File: src/rtl/grad_pkg.sv
// rtl/grad_pkg.sv - shared constants, FSM encoding and helpers for the gradient squarer
// Purpose : widths, state encoding and the absolute-value helper used by
//           grad_sqr and its per-channel shift-add datapath.
// Ports   : none (package).
package grad_pkg;

    localparam int IN_W  = 9;
    localparam int OUT_W = 2 * IN_W - 1;
    localparam int CNT_W = $clog2(IN_W);

    // Index of the last multiplier bit; the final add happens on this count.
    localparam logic [CNT_W-1:0] CNT_LAST = CNT_W'(IN_W - 1);

    typedef enum logic [1:0] {
        IDLE = 2'd0,
        ABS  = 2'd1,
        MUL  = 2'd2,
        DONE = 2'd3
    } state_t;

    // Magnitude of a two's-complement value, returned unsigned in the same
    // width. The most negative input maps to 2^(IN_W-1), which still fits
    // because the result is read as unsigned, so no saturation is needed.
    function automatic logic [IN_W-1:0] abs_val(input logic [IN_W-1:0] v);
        return v[IN_W-1] ? (~v + IN_W'(1)) : v;
    endfunction

endpackage

File: src/rtl/shift_add_sqr.sv
// rtl/shift_add_sqr.sv - one squaring channel: operand register plus shift-add accumulator
// Purpose : holds |value| and accumulates |value|^2 one multiplier bit per step.
// Ports   : clk, rst    - clock, async active-high reset
//           load        - capture |value| and clear the accumulator
//           step        - perform the add for multiplier bit cnt
//           cnt         - current multiplier bit index (shared counter)
//           value       - signed input operand
//           acc_next    - accumulator value after the current step
module shift_add_sqr
    import grad_pkg::*;
(
    input  logic             clk,
    input  logic             rst,
    input  logic             load,
    input  logic             step,
    input  logic [CNT_W-1:0] cnt,
    input  logic [IN_W-1:0]  value,
    output logic [OUT_W-1:0] acc_next
);

    logic [IN_W-1:0]  opnd;
    logic [OUT_W-1:0] acc;
    logic [IN_W-1:0]  mbits;

    // acc_next is exported so the top can register the final square on the
    // same edge that performs the last add, instead of waiting a cycle.
    always_comb begin
        mbits    = opnd >> cnt;
        acc_next = acc;
        if (mbits[0]) begin
            acc_next = acc + (OUT_W'(opnd) << cnt);
        end
    end

    always_ff @(posedge clk or posedge rst) begin
        if (rst) begin
            opnd <= '0;
            acc  <= '0;
        end else if (load) begin
            opnd <= abs_val(value);
            acc  <= '0;
        end else if (step) begin
            acc  <= acc_next;
        end
    end

endmodule

File: src/rtl/grad_sqr.sv
// rtl/grad_sqr.sv - iterative squarer producing gx^2 and gy^2 for the magnitude stage
// Purpose : accepts a signed Sobel gradient pair, squares both components in
//           parallel with shift-add datapaths and holds the results until taken.
// Ports   : clk, rst             - clock, async active-high reset
//           in_valid, in_ready   - input handshake
//           gx, gy               - signed gradient components
//           out_valid, out_ready - output handshake
//           sqrx, sqry           - unsigned squares, kept after the handshake
//           busy                 - high whenever the FSM is not idle
module grad_sqr
    import grad_pkg::*;
(
    input  logic             clk,
    input  logic             rst,
    input  logic             in_valid,
    output logic             in_ready,
    input  logic [IN_W-1:0]  gx,
    input  logic [IN_W-1:0]  gy,
    output logic             out_valid,
    input  logic             out_ready,
    output logic [OUT_W-1:0] sqrx,
    output logic [OUT_W-1:0] sqry,
    output logic             busy
);

    state_t           state;
    logic [IN_W-1:0]  gx_r;
    logic [IN_W-1:0]  gy_r;
    logic [CNT_W-1:0] cnt;
    logic [OUT_W-1:0] x_acc_next;
    logic [OUT_W-1:0] y_acc_next;
    logic             load;
    logic             step;

    assign load = (state == ABS);
    assign step = (state == MUL);

    shift_add_sqr u_sqr_x (
        .clk      (clk),
        .rst      (rst),
        .load     (load),
        .step     (step),
        .cnt      (cnt),
        .value    (gx_r),
        .acc_next (x_acc_next)
    );

    shift_add_sqr u_sqr_y (
        .clk      (clk),
        .rst      (rst),
        .load     (load),
        .step     (step),
        .cnt      (cnt),
        .value    (gy_r),
        .acc_next (y_acc_next)
    );

    // in_ready, busy and out_valid are registered alongside the state so that
    // no output depends combinationally on any input.
    always_ff @(posedge clk or posedge rst) begin
        if (rst) begin
            state     <= IDLE;
            gx_r      <= '0;
            gy_r      <= '0;
            cnt       <= '0;
            sqrx      <= '0;
            sqry      <= '0;
            out_valid <= 1'b0;
            in_ready  <= 1'b1;
            busy      <= 1'b0;
        end else begin
            case (state)
                IDLE: begin
                    if (in_valid && in_ready) begin
                        gx_r     <= gx;
                        gy_r     <= gy;
                        in_ready <= 1'b0;
                        busy     <= 1'b1;
                        state    <= ABS;
                    end
                end
                ABS: begin
                    cnt   <= '0;
                    state <= MUL;
                end
                MUL: begin
                    cnt <= cnt + CNT_W'(1);
                    if (cnt == CNT_LAST) begin
                        sqrx      <= x_acc_next;
                        sqry      <= y_acc_next;
                        out_valid <= 1'b1;
                        state     <= DONE;
                    end
                end
                DONE: begin
                    // A pending in_valid here is deliberately not looked at:
                    // the new pair is taken on the following IDLE cycle.
                    if (out_ready) begin
                        out_valid <= 1'b0;
                        in_ready  <= 1'b1;
                        busy      <= 1'b0;
                        state     <= IDLE;
                    end
                end
                default: begin
                    state <= IDLE;
                end
            endcase
        end
    end

endmodule

File: config.mk
export PLATFORM = ihp-sg13g2
export DESIGN_NAME = grad_sqr
export DESIGN_NICKNAME = d
export VERILOG_FILES = /design/src/rtl/grad_pkg.sv /design/src/rtl/shift_add_sqr.sv /design/src/rtl/grad_sqr.sv
export SDC_FILE = /design/constraint.sdc
export NUM_CORES = 1
export LEC_CHECK = 0
export CORE_AREA = 25 25 215 218
export CTS_CLUSTER_DIAMETER = 60
export CTS_CLUSTER_SIZE = 4
export DETAILED_ROUTE_END_ITERATION = 10
export DIE_AREA = 0 0 240 243
export DONT_BUFFER_PORTS = 1
export SLEW_MARGIN = 10
export SYNTH_ARGS = -nofsm -noshare
export SYNTH_HDL_FRONTEND = slang
export SYNTH_SLANG_ARGS = --single-unit
File: constraint.sdc
create_clock -name clk -period 2.99 [get_ports clk]
set_input_delay 0.299 -clock clk [delete_from_list [all_inputs] [get_ports clk]]
set_output_delay 0.299 -clock clk [all_outputs]
set_load 0.01 [all_outputs]
# == Yosys cells after proc, flatten, opt, wreduce, memory -nomap -nowiden ==
# Index checks and enable logic that the tools add are counted.
# classes
n_reduce_logical,10
mul,0
shifts,4
addsub,5
div,0
mux,21
eq_ne,7
n_lt_le_gt_ge,0
bitwise,2
# ops
op,n
2-to-1 mux 17 bit,6
adder 17 bit,2
<< shifter 9 x 4 -> 17 bit,2
adder 9 x 1 -> 9 bit (second input constant),2
2-to-1 mux 9 bit,2
inverter 9 bit,2
>> shifter 9 x 4 -> 1 bit,2
AND reduction 3 bit,3
case mux 2 bit (4 select lines),1
case mux 4 bit (2 select lines),1
2-to-1 mux 2 bit,3
case mux 1 bit (2 select lines),3
nonzero test 2 bit,3
2-to-1 mux 1 bit,5
adder 4 x 1 -> 4 bit (second input constant),1
== test 2 bit (second input constant),2
== test 4 bit (second input constant),1
inequality test 2 bit (second input constant),2
AND reduction 2 bit,2
== test 2 x 1 -> 1 bit (second input constant),1
logical NOT 2 bit,1
inequality test 2 x 1 -> 1 bit (second input constant),1
logical AND 1 bit,1
# word_totals
ramBits,0
mem_count,0
romBits,0
register_bits,113
latch_bits,0

# == Logic depth before layout (Yosys ltp) ==
# Gate-level depths: netlist of the first run.
# depth
depth_word,5
mapped_depth,19

# == Modules after synthesis ==
# From an unflattened synthesis of the first run, not the netlist that was laid out.
# unflattened
hier_cells,974
hier_area_um2,15278.3
# modules_own_cells
mod,area_per_inst_um2,cells_per_inst,n_inst
shift_add_sqr,5413.8,404,2
grad_sqr,4450.7,166,1

# == Least setup slack after synthesis of the first run ==
# No wires, ideal clock.
# synth_timing
path_kind,register to register
start,register cnt[0]
end,register sqrx[16]
t_required_ns,2.862
stages_incl_launch_ff,19
synth_period_minus_slack_ns,2.458
t_arrival_ns,2.330
setup_slack_ns,0.532
setup_ns,0.128
cell_sequence,dfrbpq_1 -> buf_16 -> nand2b_2 -> nor2_2 -> and4_1 -> a221oi_1 -> a21o_1 -> a221oi_1 -> or3_1 -> nand3_1 -> a221oi_1 -> or3_1 -> a22oi_1 -> buf_4 -> nand4_1 -> nand4_1 -> mux2_2 -> xor2_1 -> o21ai_1
# synth_between
elab_chain_len,3
elab_cells_between_ends,6
# synth_rtl
item,line_no,rtl
start: declaration,grad_sqr.sv:29,logic [CNT_W-1:0] cnt;
start signal: assignment,grad_sqr.sv:87,cnt <= cnt + CNT_W'(1);
<< shifter 9 x 4 -> 17 bit,shift_add_sqr.sv:31,acc_next = acc + (OUT_W'(opnd) << cnt);
adder 17 bit,shift_add_sqr.sv:31,
2-to-1 mux 17 bit,shift_add_sqr.sv:30,if (mbits[0]) begin
end signal: assignment,grad_sqr.sv:89,sqrx <= x_acc_next;
end: declaration,grad_sqr.sv:21,"output logic [OUT_W-1:0] sqrx,"
# Parallel ways exist; a longest one is shown, timed or not.
# A chain may end at the register's enable or synchronous reset.

# == Final worst setup path of the first run ==
# layout_timing
start,register cnt[0]
end,register u_sqr_y.acc[13]
# layout_between
elab_chain_len,5
elab_cells_between_ends,6
# layout_rtl
item,line_no,rtl
<< shifter 9 x 4 -> 17 bit,shift_add_sqr.sv:31,
adder 17 bit,shift_add_sqr.sv:31,
2-to-1 mux 17 bit (*),shift_add_sqr.sv:30,
2-to-1 mux 17 bit (*),shift_add_sqr.sv:42,end else if (step) begin
2-to-1 mux 17 bit (*),shift_add_sqr.sv:39,end else if (load) begin
end signal: assignment,shift_add_sqr.sv:43,acc <= acc_next;
end: declaration,shift_add_sqr.sv:22,logic [OUT_W-1:0] acc;
# Mark *: on every way between the ends. The rest lies on a longest branch, timed or not. The select of a mux whose other input is x is not followed.

==> impl_results.md, run 1 <==
- Warnings from Yosys: 1
- Initial antenna violation count: 0
- ANT cells: 0
- Area delta synth->final: 11.18%
- CP required: 3.23 ns
- #FFs+latches synth: 113
- Vias: 6,963
- DP HPWL: 21,420 µm
- Min cycle time layout: 2.802 ns
- Final Setup Violations: 0
- Drc violations: 0
- Most common cell after layout, fill and taps aside: nand2_1
- Largest family of logic cells by synthesized area: simple AND/OR/NAND/NOR gates
- Die area: 58,320 µm²
- ANT nets after route: 0
- Chip Height: 243 µm
- Bufs on Longest Clock Path: 3
- Synthesized Nets: 1,030
- Area share of xor/xnor cells in the synthesized design: 0.06801
- Clock-pin slew on the worst setup and hold paths: 0.02 ns
- CP arrival: 3.04 ns
- # fillers: 2,166
- Combinational share of power: 0.365
- I/O pin count: 59
- Via-per-instance ratio: 6.371
- Worst setup SP type: register
- Critical path capture point type: register
- Pwr/cell area: 531.6 nW/µm²
- Status: complete, but fails checks
- Most frequent cells in the layout: nand2_1 (146), o21ai_1 (139), dfrbpq_1 (112)
- Final Cycle Share: 0.9373
- Unrepaired setup endpoints after global routing: no
- CTS Buf Count: 49
- Post-synthesis mux area share: 0.08877
- DRT iter0 DRCs: 365
- Hold WC Path Type: input pin to register
- Hold Fails Final Rpt: 0
- Failing checks: max-fanout violations
- Power, Total: 0.008578 W
- CTS sink count: 113
- Synthesized area per cell: 14.40 µm²
- Max-fanout violation count: 1
- Post-synth top flop: dfrbpq_1
- Core area: 35,740 µm²
- Switching pwr: 0.002807 W
- TritonCTS clock tree: done
- Gr usage total: 0.06268
- Largest net degree at the start of global routing: 17
- Synth Cell Area: 14,510 µm²
- Total grt overflow: 0
- Fin Setup TNS: 0 ns
- Crit path max fanout: 6
- Critical path's slowest cell: dfrbpq_1
- Routed length per instance: 25.17 µm
- GPL Wtd Cong: 0.4976
- Rel. slew slack: 0.8054
- Post-Syn Instances: 1,008
- Post-synthesis simple-gate area fraction: 0.2234
- Fraction of layout cells with a size suffix above 1: 0.06221
- H-Tree Depth: 5
- Die X: 240 µm
- Clk pwr share: 0.259
- WP buf/inv: 2
- Synth cell types: 38
- Cts hold-fix bufs: 0
- Clk root buf: buf_8
- Sw frac: 0.3272
- Slew Limit Fails: 0
- Worst-Skew Late Latency: 0.37 ns
- Routed WL: 27,510 µm
- Crit-path cells: buf_1, nor2b_1, a22oi_1, nand2b_1, a21o_1, a221oi_1, a221oi_1, a21o_1, nand4_1, buf_1, nand3_1, o21ai_1, nand2_1, xor2_1, nand2_1, nor3_1, a21oi_1, o21ai_1
- Max-cap violations: 0
- Max Freq: 356.8 MHz
- First-pass GRT wire length: 43,390 µm
- Final net count: 1,102
- Rows: 50
- Slowest stage delay, CP: 0.22 ns
- Clock skew: 0.006822 ns
- Initial core utilization: 0.4060
- Router iterations before antenna repair: 4
- Tap Count: 0
- LEAKAGE: 1314 nW
- Peak supply drop: 11,810 µV
- Reg power frac: 0.376
- Worst-Margin Slew: 0.4880 ns
- Compound-gate portion of the synthesized area: 0.1673
- Pint: 0.005770 W
- Port Buffers: 0
- Vias in the first global route: 7,110
- Sequential share of the synthesized area: 0.3814
- Reg2reg setup slack: 0.19 ns
- Top delay family on crit path: compound AO/OA/AOI/OAI gates
- WS Path Type: register to register
[cells by family (layout without fill, tap and decap cells)]
kind of cell | count (synthesis) | count (layout)
AND/OR/NAND/NOR | 387 | 387
XOR/XNOR | 68 | 68
multiplexers | 63 | 63
AO/OA/AOI/OAI | 246 | 246
buffers and inverters | 131 | 216
flip-flops | 113 | 113
[stage by stage]
stage,utilization,worst slack [ns],cells,hold WS (ns),area (µm²)
final,0.4514,0.1876,1093,0.03170,16140
after global placement,0.4051,0.2603,1023,0.2757,14480
after detailed placement,0.4051,0.1545,1023,0.2798,14480
after global routing,0.4514,0.001622,1093,0.009446,16140
after CTS,0.4494,0.1450,1087,0.01020,16060
after floorplan,-,0.5318,1008,0.2625,14510
[final timing paths]
path | to | start | depth (start not counted)
worst max-delay path | u_sqr_y.acc[13]$_DFFE_PP0P_ | cnt[0]$_DFFE_PP0P_ | 18
worst min-delay path | gy_r[8]$_DFFE_PP0P_ | gy[8] | 2
worst max register to register | u_sqr_y.acc[13]$_DFFE_PP0P_ | cnt[0]$_DFFE_PP0P_ | 18
worst min register to register | u_sqr_y.acc[2]$_DFFE_PP0P_ | u_sqr_y.acc[2]$_DFFE_PP0P_ | 2
max in group asynchronous | sqrx[1]$_DFFE_PP0P_ | rst | 4
min in group asynchronous | u_sqr_y.acc[13]$_DFFE_PP0P_ | rst | 1
[layout make-up]
type                            count  area (µm²)  area share
Clock buffer                       49        1504     0.09322
Clock inverter                     15       81.65    0.005060
Inverter                           42       235.9     0.01462
Multi-Input combinational cell    764        7947      0.4925
Sequential cell                   113        5538      0.3432
Timing Repair Buffer              110       829.2     0.05139
[worst register-to-register path: stages, from the launching register on]
cell and delay [ns]:
dfrbpq_1 0.22, buf_1 0.21, nor2b_1 0.20, a22oi_1 0.21
nand2b_1 0.15, a21o_1 0.17, a221oi_1 0.18, a221oi_1 0.16
a21o_1 0.17, nand4_1 0.08, buf_1 0.09, nand3_1 0.16
o21ai_1 0.13, nand2_1 0.08, xor2_1 0.08, nand2_1 0.12
nor3_1 0.12, a21oi_1 0.06, o21ai_1 0.09
[layer usage]
layer   vias to the layer above  wire length, µm  track usage
Metal5                        -                0            0
Metal4                        0              513            0
Metal3                      109            13560       0.1117
Metal2                     3169            13440       0.1418
Metal1                     3685                -            -
[power groups by stage]
stage / logic [W] / registers [W] / clock network (W)
global route: 0.00349 / 0.00330 / 0.00234
detailed placement: 0.00307 / 0.00326 / 0
finish: 0.00313 / 0.00323 / 0.00222
CTS: 0.00308 / 0.00325 / 0.00225
global placement: 0.00303 / 0.00325 / 0
floorplan: 0.00268 / 0.00303 / 0
[Yosys cell counts (13+ instances only)]
cell / count / share of area
nand2_1: 146 / 0.073
o21ai_1: 139 / 0.087
dfrbpq_1: 113 / 0.38
nor2_1: 79 / 0.040
buf_1: 73 / 0.037
mux2_1: 53 / 0.066
a21oi_1: 48 / 0.030
xnor2_1: 47 / 0.047
inv_1: 40 / 0.015
nand3_1: 30 / 0.019
a21o_1: 24 / 0.021
nor2b_1: 23 / 0.014
a22oi_1: 22 / 0.016
and2_1: 21 / 0.013
nor3_1: 21 / 0.013
xor2_1: 21 / 0.021
nand2b_1: 14 / 0.0088
a221oi_1: 13 / 0.013
[flip-flops by register name (all words and copies together), names as in the netlist]
signal	cells
u_sqr_x.acc	17
busy	1
cnt	4
u_sqr_x.opnd	9
u_sqr_y.opnd	9
state	2
gy_r	9
in_ready	1
out_valid	1
sqrx	17
u_sqr_y.acc	17
gx_r	9
sqry	17
[what timing repair did]
action	CTS	global route
setup buffers	0	6
endpoints found under the setup margin	0	12
gates resized for setup	0	7
hold endpoints to repair	0	0
No activity file was read; power rests on OpenSTA's default activity.
==> run 2: changes to the inputs <==
--- a/config.mk
+++ b/config.mk
@@ -5,11 +5,11 @@
 export SDC_FILE = /design/constraint.sdc
 export NUM_CORES = 1
 export LEC_CHECK = 0
-export CORE_AREA = 25 25 215 218
+export CORE_AREA = 25 25 237 198
 export CTS_CLUSTER_DIAMETER = 60
 export CTS_CLUSTER_SIZE = 4
 export DETAILED_ROUTE_END_ITERATION = 10
-export DIE_AREA = 0 0 240 243
+export DIE_AREA = 0 0 262 223
 export DONT_BUFFER_PORTS = 1
 export SLEW_MARGIN = 10
 export SYNTH_ARGS = -nofsm -noshare
==> impl_results.md, run 2 (synthesis gave the netlist of run 1 again) <==
- Worst-Margin Slew: 0.4765 ns
- Router iterations before antenna repair: 5
- Crit path to: sqrx[16]$_DFFE_PP0P_
- Max Freq: 359.4 MHz
- Total grt overflow: 0
- WS Path Type: register to register
- Post-route cell area: 16,140 µm²
- Critical path capture point type: register
- Drc violations: 0
- Sw frac: 0.3326
- Rows: 45
- Clock skew: 0.007322 ns
- Vias: 7,156
- Core area: 35,930 µm²
- Clock-pin slew on the worst setup and hold paths: 0.02 ns
- Most frequent cells in the layout: nand2_1 (145), o21ai_1 (139), dfrbpq_1 (111)
- Pint: 0.005769 W
- Peak supply drop: 16,180 µV
- CP arrival: 3.02 ns
- Worst setup SP type: register
- CTS Buf Count: 49
- Clk root buf: buf_8
- Clk pwr share: 0.259
- Gr usage total: 0.06725
- Area delta synth->final: 11.24%
- Vias in the first global route: 7,067
- Hold Fails Final Rpt: 0
- Metal4 wire length: 1097 µm
- Die area: 58,430 µm²
- Initial core utilization: 0.4040
- Cts hold-fix bufs: 0
- Final net count: 1,101
- First-pass GRT wire length: 45,860 µm
- Rel. slew slack: 0.8100
- Largest net degree at the start of global routing: 17
- Die X: 262 µm
- Via-per-instance ratio: 6.553
- Crit path max fanout: 8
- Bufs on Longest Clock Path: 3
- Failing checks: max-fanout violations
- Combinational share of power: 0.365
- Routed WL: 29,430 µm
- Chip Height: 223 µm
- Initial antenna violation count: 0
- Metal2 Wirelength: 15,290 µm
- Status: complete, but fails checks
- ANT nets after route: 0
- Most common cell after layout, fill and taps aside: nand2_1
- Worst-Skew Late Latency: 0.37 ns
- ANT cells: 0
- FF-to-FF path depth: 19
- Port Buffers: 0
- Crit path from: cnt[0]$_DFFE_PP0P_
- Worst reg2reg path endpoint: sqrx[16]$_DFFE_PP0P_
- Post-DP Area: 14,500 µm²
- # fillers: 2,143
- Final WS setup: 0.2079 ns
- Reg power frac: 0.376
- Final Setup Violations: 0
- LEAKAGE: 1332 nW
- Fraction of layout cells with a size suffix above 1: 0.06960
- TritonCTS clock tree: done
- Routed length per instance: 26.95 µm
- DRT iter0 DRCs: 446
- Pwr/cell area: 535.6 nW/µm²
- Hold WC Path Type: input pin to register
- Reg2reg setup slack: 0.21 ns
- I/O pin count: 59
- Switching pwr: 0.002876 W
- Slew Limit Fails: 0
- Tap Count: 0
- Min cycle time layout: 2.782 ns
- Metal3 wire length: 13,010 µm
- DP HPWL: 22,810 µm
- Post-Place Setup Slack: 0.09153 ns
- CTS sink count: 113
- Max-fanout violation count: 1
- Max-cap violations: 0
- CP required: 3.23 ns
- H-Tree Depth: 5
- Hold Path Depth: 2
- GPL Wtd Cong: 0.5026
- Final Cycle Share: 0.9305
- Hold Startpoint: gx[8]
- R2R Path Start: cnt[0]$_DFFE_PP0P_
[run 2: power groups by stage]
stage                     clock network [W]  logic [W]  registers [W]
final                               0.00224    0.00315        0.00325
after CTS                           0.00227    0.00311        0.00327
after floorplan                           0    0.00268        0.00303
after global placement                    0    0.00303        0.00327
after detailed placement                  0    0.00309        0.00328
after global routing                0.00236    0.00349        0.00333
[run 2: final cells by class]
type	instances	area [µm²]	area share
Multi-Input combinational cell	764	7956	0.4928
Sequential cell	113	5539	0.3431
Clock buffer	49	1504	0.09317
Timing Repair Buffer	109	827.4	0.05125
Inverter	42	235.9	0.01461
Clock inverter	15	81.65	0.005057
[run 2: routing by layer]
layer | share of wire | vias to the layer above | GRT usage
Metal4 | 0.037 | 6 | 0.003330
Metal5 | 0.0011 | - | 0
Metal3 | 0.44 | 188 | 0.1078
Metal2 | 0.52 | 3278 | 0.1648
Metal1 | - | 3684 | -
[run 2: how the worst min path moves through the flow]
stage / endpoint
floorplan: u_sqr_y.acc[2]$_DFFE_PP0P_
global placement: u_sqr_y.acc[2]$_DFFE_PP0P_
detailed placement: in_ready$_DFFE_PP1P_
CTS: gx_r[8]$_DFFE_PP0P_
global route: gx_r[8]$_DFFE_PP0P_
finish: gx_r[8]$_DFFE_PP0P_
[run 2: repair_timing]
item / 4_1_cts / 5_1_grt
resized for setup: 0 / 6
setup buffers: 0 / 4
endpoints found under the setup margin: 0 / 16
[run 2: through the flow]
step,hold slack [ns],util,total power [W],setup TNS [ns],cells
after global routing,0.005339,0.4494,0.009182,-0.0004323,1092
final,0.02574,0.4494,0.008647,0,1092
after floorplan,0.2625,-,0.005713,0,1008
after CTS,0.002288,0.4478,0.008645,0,1088
after global placement,0.2733,0.4037,0.006303,0,1024
after detailed placement,0.2948,0.4037,0.006369,0,1024
[run 2: worst max-delay path, cell delays in order, from the launching register on]
cell and delay, ns:
dfrbpq_2 0.23, buf_2 0.12, nand2b_2 0.10, a22oi_1 0.09, or2_1 0.12, a221oi_1 0.21, a21o_1 0.18, a221oi_1 0.09
buf_1 0.12, nor4_1 0.19, or2_1 0.14, a221oi_1 0.06, or3_1 0.19, a22oi_1 0.09, buf_2 0.12, nand4_1 0.12
nand4_1 0.08, mux2_2 0.21, xor2_1 0.11, o21ai_1 0.09
==> run 3: changes to the inputs <==
--- a/config.mk
+++ b/config.mk
@@ -5,11 +5,12 @@
 export SDC_FILE = /design/constraint.sdc
 export NUM_CORES = 1
 export LEC_CHECK = 0
-export CORE_AREA = 25 25 237 198
+export ABC_AREA = 1
+export CORE_AREA = 25 25 225 188
 export CTS_CLUSTER_DIAMETER = 60
 export CTS_CLUSTER_SIZE = 4
 export DETAILED_ROUTE_END_ITERATION = 10
-export DIE_AREA = 0 0 262 223
+export DIE_AREA = 0 0 250 213
 export DONT_BUFFER_PORTS = 1
 export SLEW_MARGIN = 10
 export SYNTH_ARGS = -nofsm -noshare
==> impl_results.md, run 3 <==
- Status: complete, but fails checks
- Failing checks: max-fanout violations
- Min cycle time layout: 2.636 ns
- Vias in the first global route: 6,243
- Chip Height: 213 µm
- Sequential share of the synthesized area: 0.4279
- R2R Path Start: cnt[2]$_DFFE_PP0P_
- CTS sink count: 113
- Die area: 53,250 µm²
- Warnings from Yosys: 1
- Seq. cell area: 5536 µm²
- Drc violations: 0
- Global routing Metal3 resource utilization: 0.1075
- Synthesized area per cell: 13.72 µm²
- Ranking of synthesized cells by area: dfrbpq_1 (43%), o21ai_1 (8.8%), nand2_1 (8.0%), a21oi_1 (6.4%), nor2_1 (4.3%)
- Via-per-instance ratio: 5.964
- Clock skew: 0.01408 ns
- Tap Count: 0
- FF-to-FF path depth: 28
- DRT iter0 DRCs: 263
- Initial core utilization: 0.4091
- Area delta synth->final: 13.14%
- Slew Limit Fails: 0
- Crit path from: cnt[2]$_DFFE_PP0P_
- Worst-Skew Late Latency: 0.37 ns
- ANT cells: 0
- Die X: 250 µm
- Worst reg2reg path endpoint: u_sqr_x.acc[16]$_DFFE_PP0P_
- Router iterations before antenna repair: 4
- Post-Syn Instances: 943
- Slowest stage delay, CP: 0.24 ns
- Bufs on Longest Clock Path: 3
- CTS Buf Count: 49
- Rows: 42
- DP HPWL: 19,510 µm
- Total grt overflow: 0
- Hold Startpoint: gy[0]
- Busiest grt layer: Metal2
- LEAKAGE: 1152 nW
- Worst setup SP type: register
- H-Tree Depth: 5
- Synthesized Nets: 965
- Gr usage total: 0.06380
- Post-CTS Setup Bufs: 0
- Worst-Margin Slew: 0.3875 ns
- Clock-pin slew on the worst setup and hold paths: 0.03 ns
- Synth Cell Area: 12,940 µm²
- WS Path Type: register to register
- Final Setup Violations: 0
- Fin Setup TNS: 0 ns
- Max-fanout violation count: 1
- Routed WL: 24,990 µm
- Cts hold-fix bufs: 0
- Final Cycle Share: 0.8816
- Max-cap violations: 0
- Post_cts resized: 0
- Metal2 Resource Use GR: 0.1515
- Biggest area consumer among synthesized cells: dfrbpq_1
- GRT Metal4 Usage: 0.0004900
- Post-synth top flop: dfrbpq_1
- Most used cell along the critical path: nand2_2
- I/O pin count: 59
- ANT nets after route: 0
- #FFs+latches synth: 113
- Hold Path Depth: 2
- Unrepaired setup endpoints after global routing: no
- Hold Fails Final Rpt: 0
- Crit path max fanout: 8
- Clk root buf: buf_8
- Routed length per instance: 24.03 µm
- Multi-input gate area: 6441 µm²
- Largest net degree at the start of global routing: 17
- Finished Layout Cells: 1,040
- Rel. slew slack: 0.8455
- Hold path endpoint: gy_r[0]$_DFFE_PP0P_
- Placed Cells incl. Taps: 976
- Port Buffers: 0
- Fraction of layout cells with a size suffix above 1: 0.1135
- Final net count: 1,049
- Initial antenna violation count: 0
- Critical path's slowest cell: dfrbpq_1
- Hold WC Path Type: input pin to register
- Critical path capture point type: register
- GPL Wtd Cong: 0.5068
- CP required: 3.24 ns
- CP arrival: 2.89 ns
- Max Freq: 379.4 MHz
- Top-count cell post-synth: nand2_1
- Area fraction of the dominant cell type after synthesis: 0.4279
- First-pass GRT wire length: 39,900 µm
- Top post-synthesis cells by count: nand2_1 (143), o21ai_1 (125), dfrbpq_1 (113), a21oi_1 (91), inv_1 (88)
- Core area: 31,630 µm²
- Most frequent cells in the layout: nand2_1 (143), o21ai_1 (125), dfrbpq_1 (113)
- Reg2reg setup slack: 0.35 ns
- Vias: 6,203
- # fillers: 1,906
- TritonCTS clock tree: done
- Peak supply drop: 7837 µV
- Pwr/cell area: 557.1 nW/µm²
- Most common cell after layout, fill and taps aside: nand2_1
- Synth cell types: 33
-- run 3: cell types whose count changed after synthesis, moves of 9 or more --
cell | previous run | this run
buf_1 | 73 | 29
inv_1 | 40 | 88
a21oi_1 | 48 | 91
nand2b_1 | 14 | 31
a22oi_1 | 22 | 1
nand3_1 | 30 | 57
o21ai_1 | 139 | 125
mux2_1 | 53 | 14
a221oi_1 | 13 | 3
nor3_1 | 21 | 6
xnor2_1 | 47 | 15
nand2_2 | 1 | 46
a21o_1 | 24 | 7
or2_1 | 9 | 0
-- run 3: logic make-up (layout without fill, tap and decap cells) --
kind of cell	after synthesis	in the layout	share of synthesized area
AO/OA/AOI/OAI	233	233	0.1693
buffers and inverters	135	232	0.07419
XOR/XNOR	35	35	0.03927
multiplexers	14	14	0.01964
AND/OR/NAND/NOR	413	413	0.2697
flip-flops	113	113	0.4279
-- run 3: metrics by stage --
stage               utilization  cell area [µm²]  setup WS [ns]  hold slack, ns  power, W
floorplan                     -            12940         0.5445          0.2805  0.005309
global placement         0.4127            13050         0.4774          0.2969  0.005892
detailed placement       0.4127            13050         0.3947          0.3029  0.005942
CTS                      0.4628            14640         0.3927         0.02376  0.008195
global route             0.4628            14640        0.05495         0.01400  0.008692
finish                   0.4628            14640         0.3540         0.04747  0.008155
-- run 3: worst max-delay path by stage --
stage / endpoint / slack, ns / depth (start not counted)
2_1_floorplan: busy$_DFFE_PP0P_ / 0.54 / 1
3_3_place_gp: u_sqr_x.acc[16]$_DFFE_PP0P_ / 0.48 / 28
5_1_grt: u_sqr_x.acc[16]$_DFFE_PP0P_ / 0.05 / 28
3_5_place_dp: u_sqr_x.acc[16]$_DFFE_PP0P_ / 0.39 / 28
6_report: u_sqr_x.acc[16]$_DFFE_PP0P_ / 0.35 / 28
4_1_cts: u_sqr_x.acc[16]$_DFFE_PP0P_ / 0.39 / 28
-- run 3: metal layers --
metal,wire [µm],vias to the layer above,part of all wire
Metal5,0,-,0
Metal4,530,0,0.021
Metal3,11600,97,0.46
Metal2,12860,2753,0.51
Metal1,-,3353,-
-- run 3: report_power, final --
group	total (W)	internal (W)	switching (W)
Sequential	0.00308	0.00280	0.000279
Combinational	0.00285	0.00106	0.00179
Clock	0.00223	0.00160	0.000629
-- run 3: worst max-delay path, delay by kind of cell (launching register included) --
| family | cells | cell delay, ns |
|---|---|---|
| buffers and inverters | 1 | 0.21 |
| and+or+nand+nor | 25 | 1.88 |
| AOI/OAI and AO/OA | 2 | 0.20 |
| DFF | 1 | 0.24 |
-- run 3: final cells by class --
type	count	area share
clock buffers	49	0.1028
clock inverters	15	0.005578
inverters	92	0.03570
multi-input cells	695	0.4401
flip-flops and latches	113	0.3782
repair buffers	76	0.03768
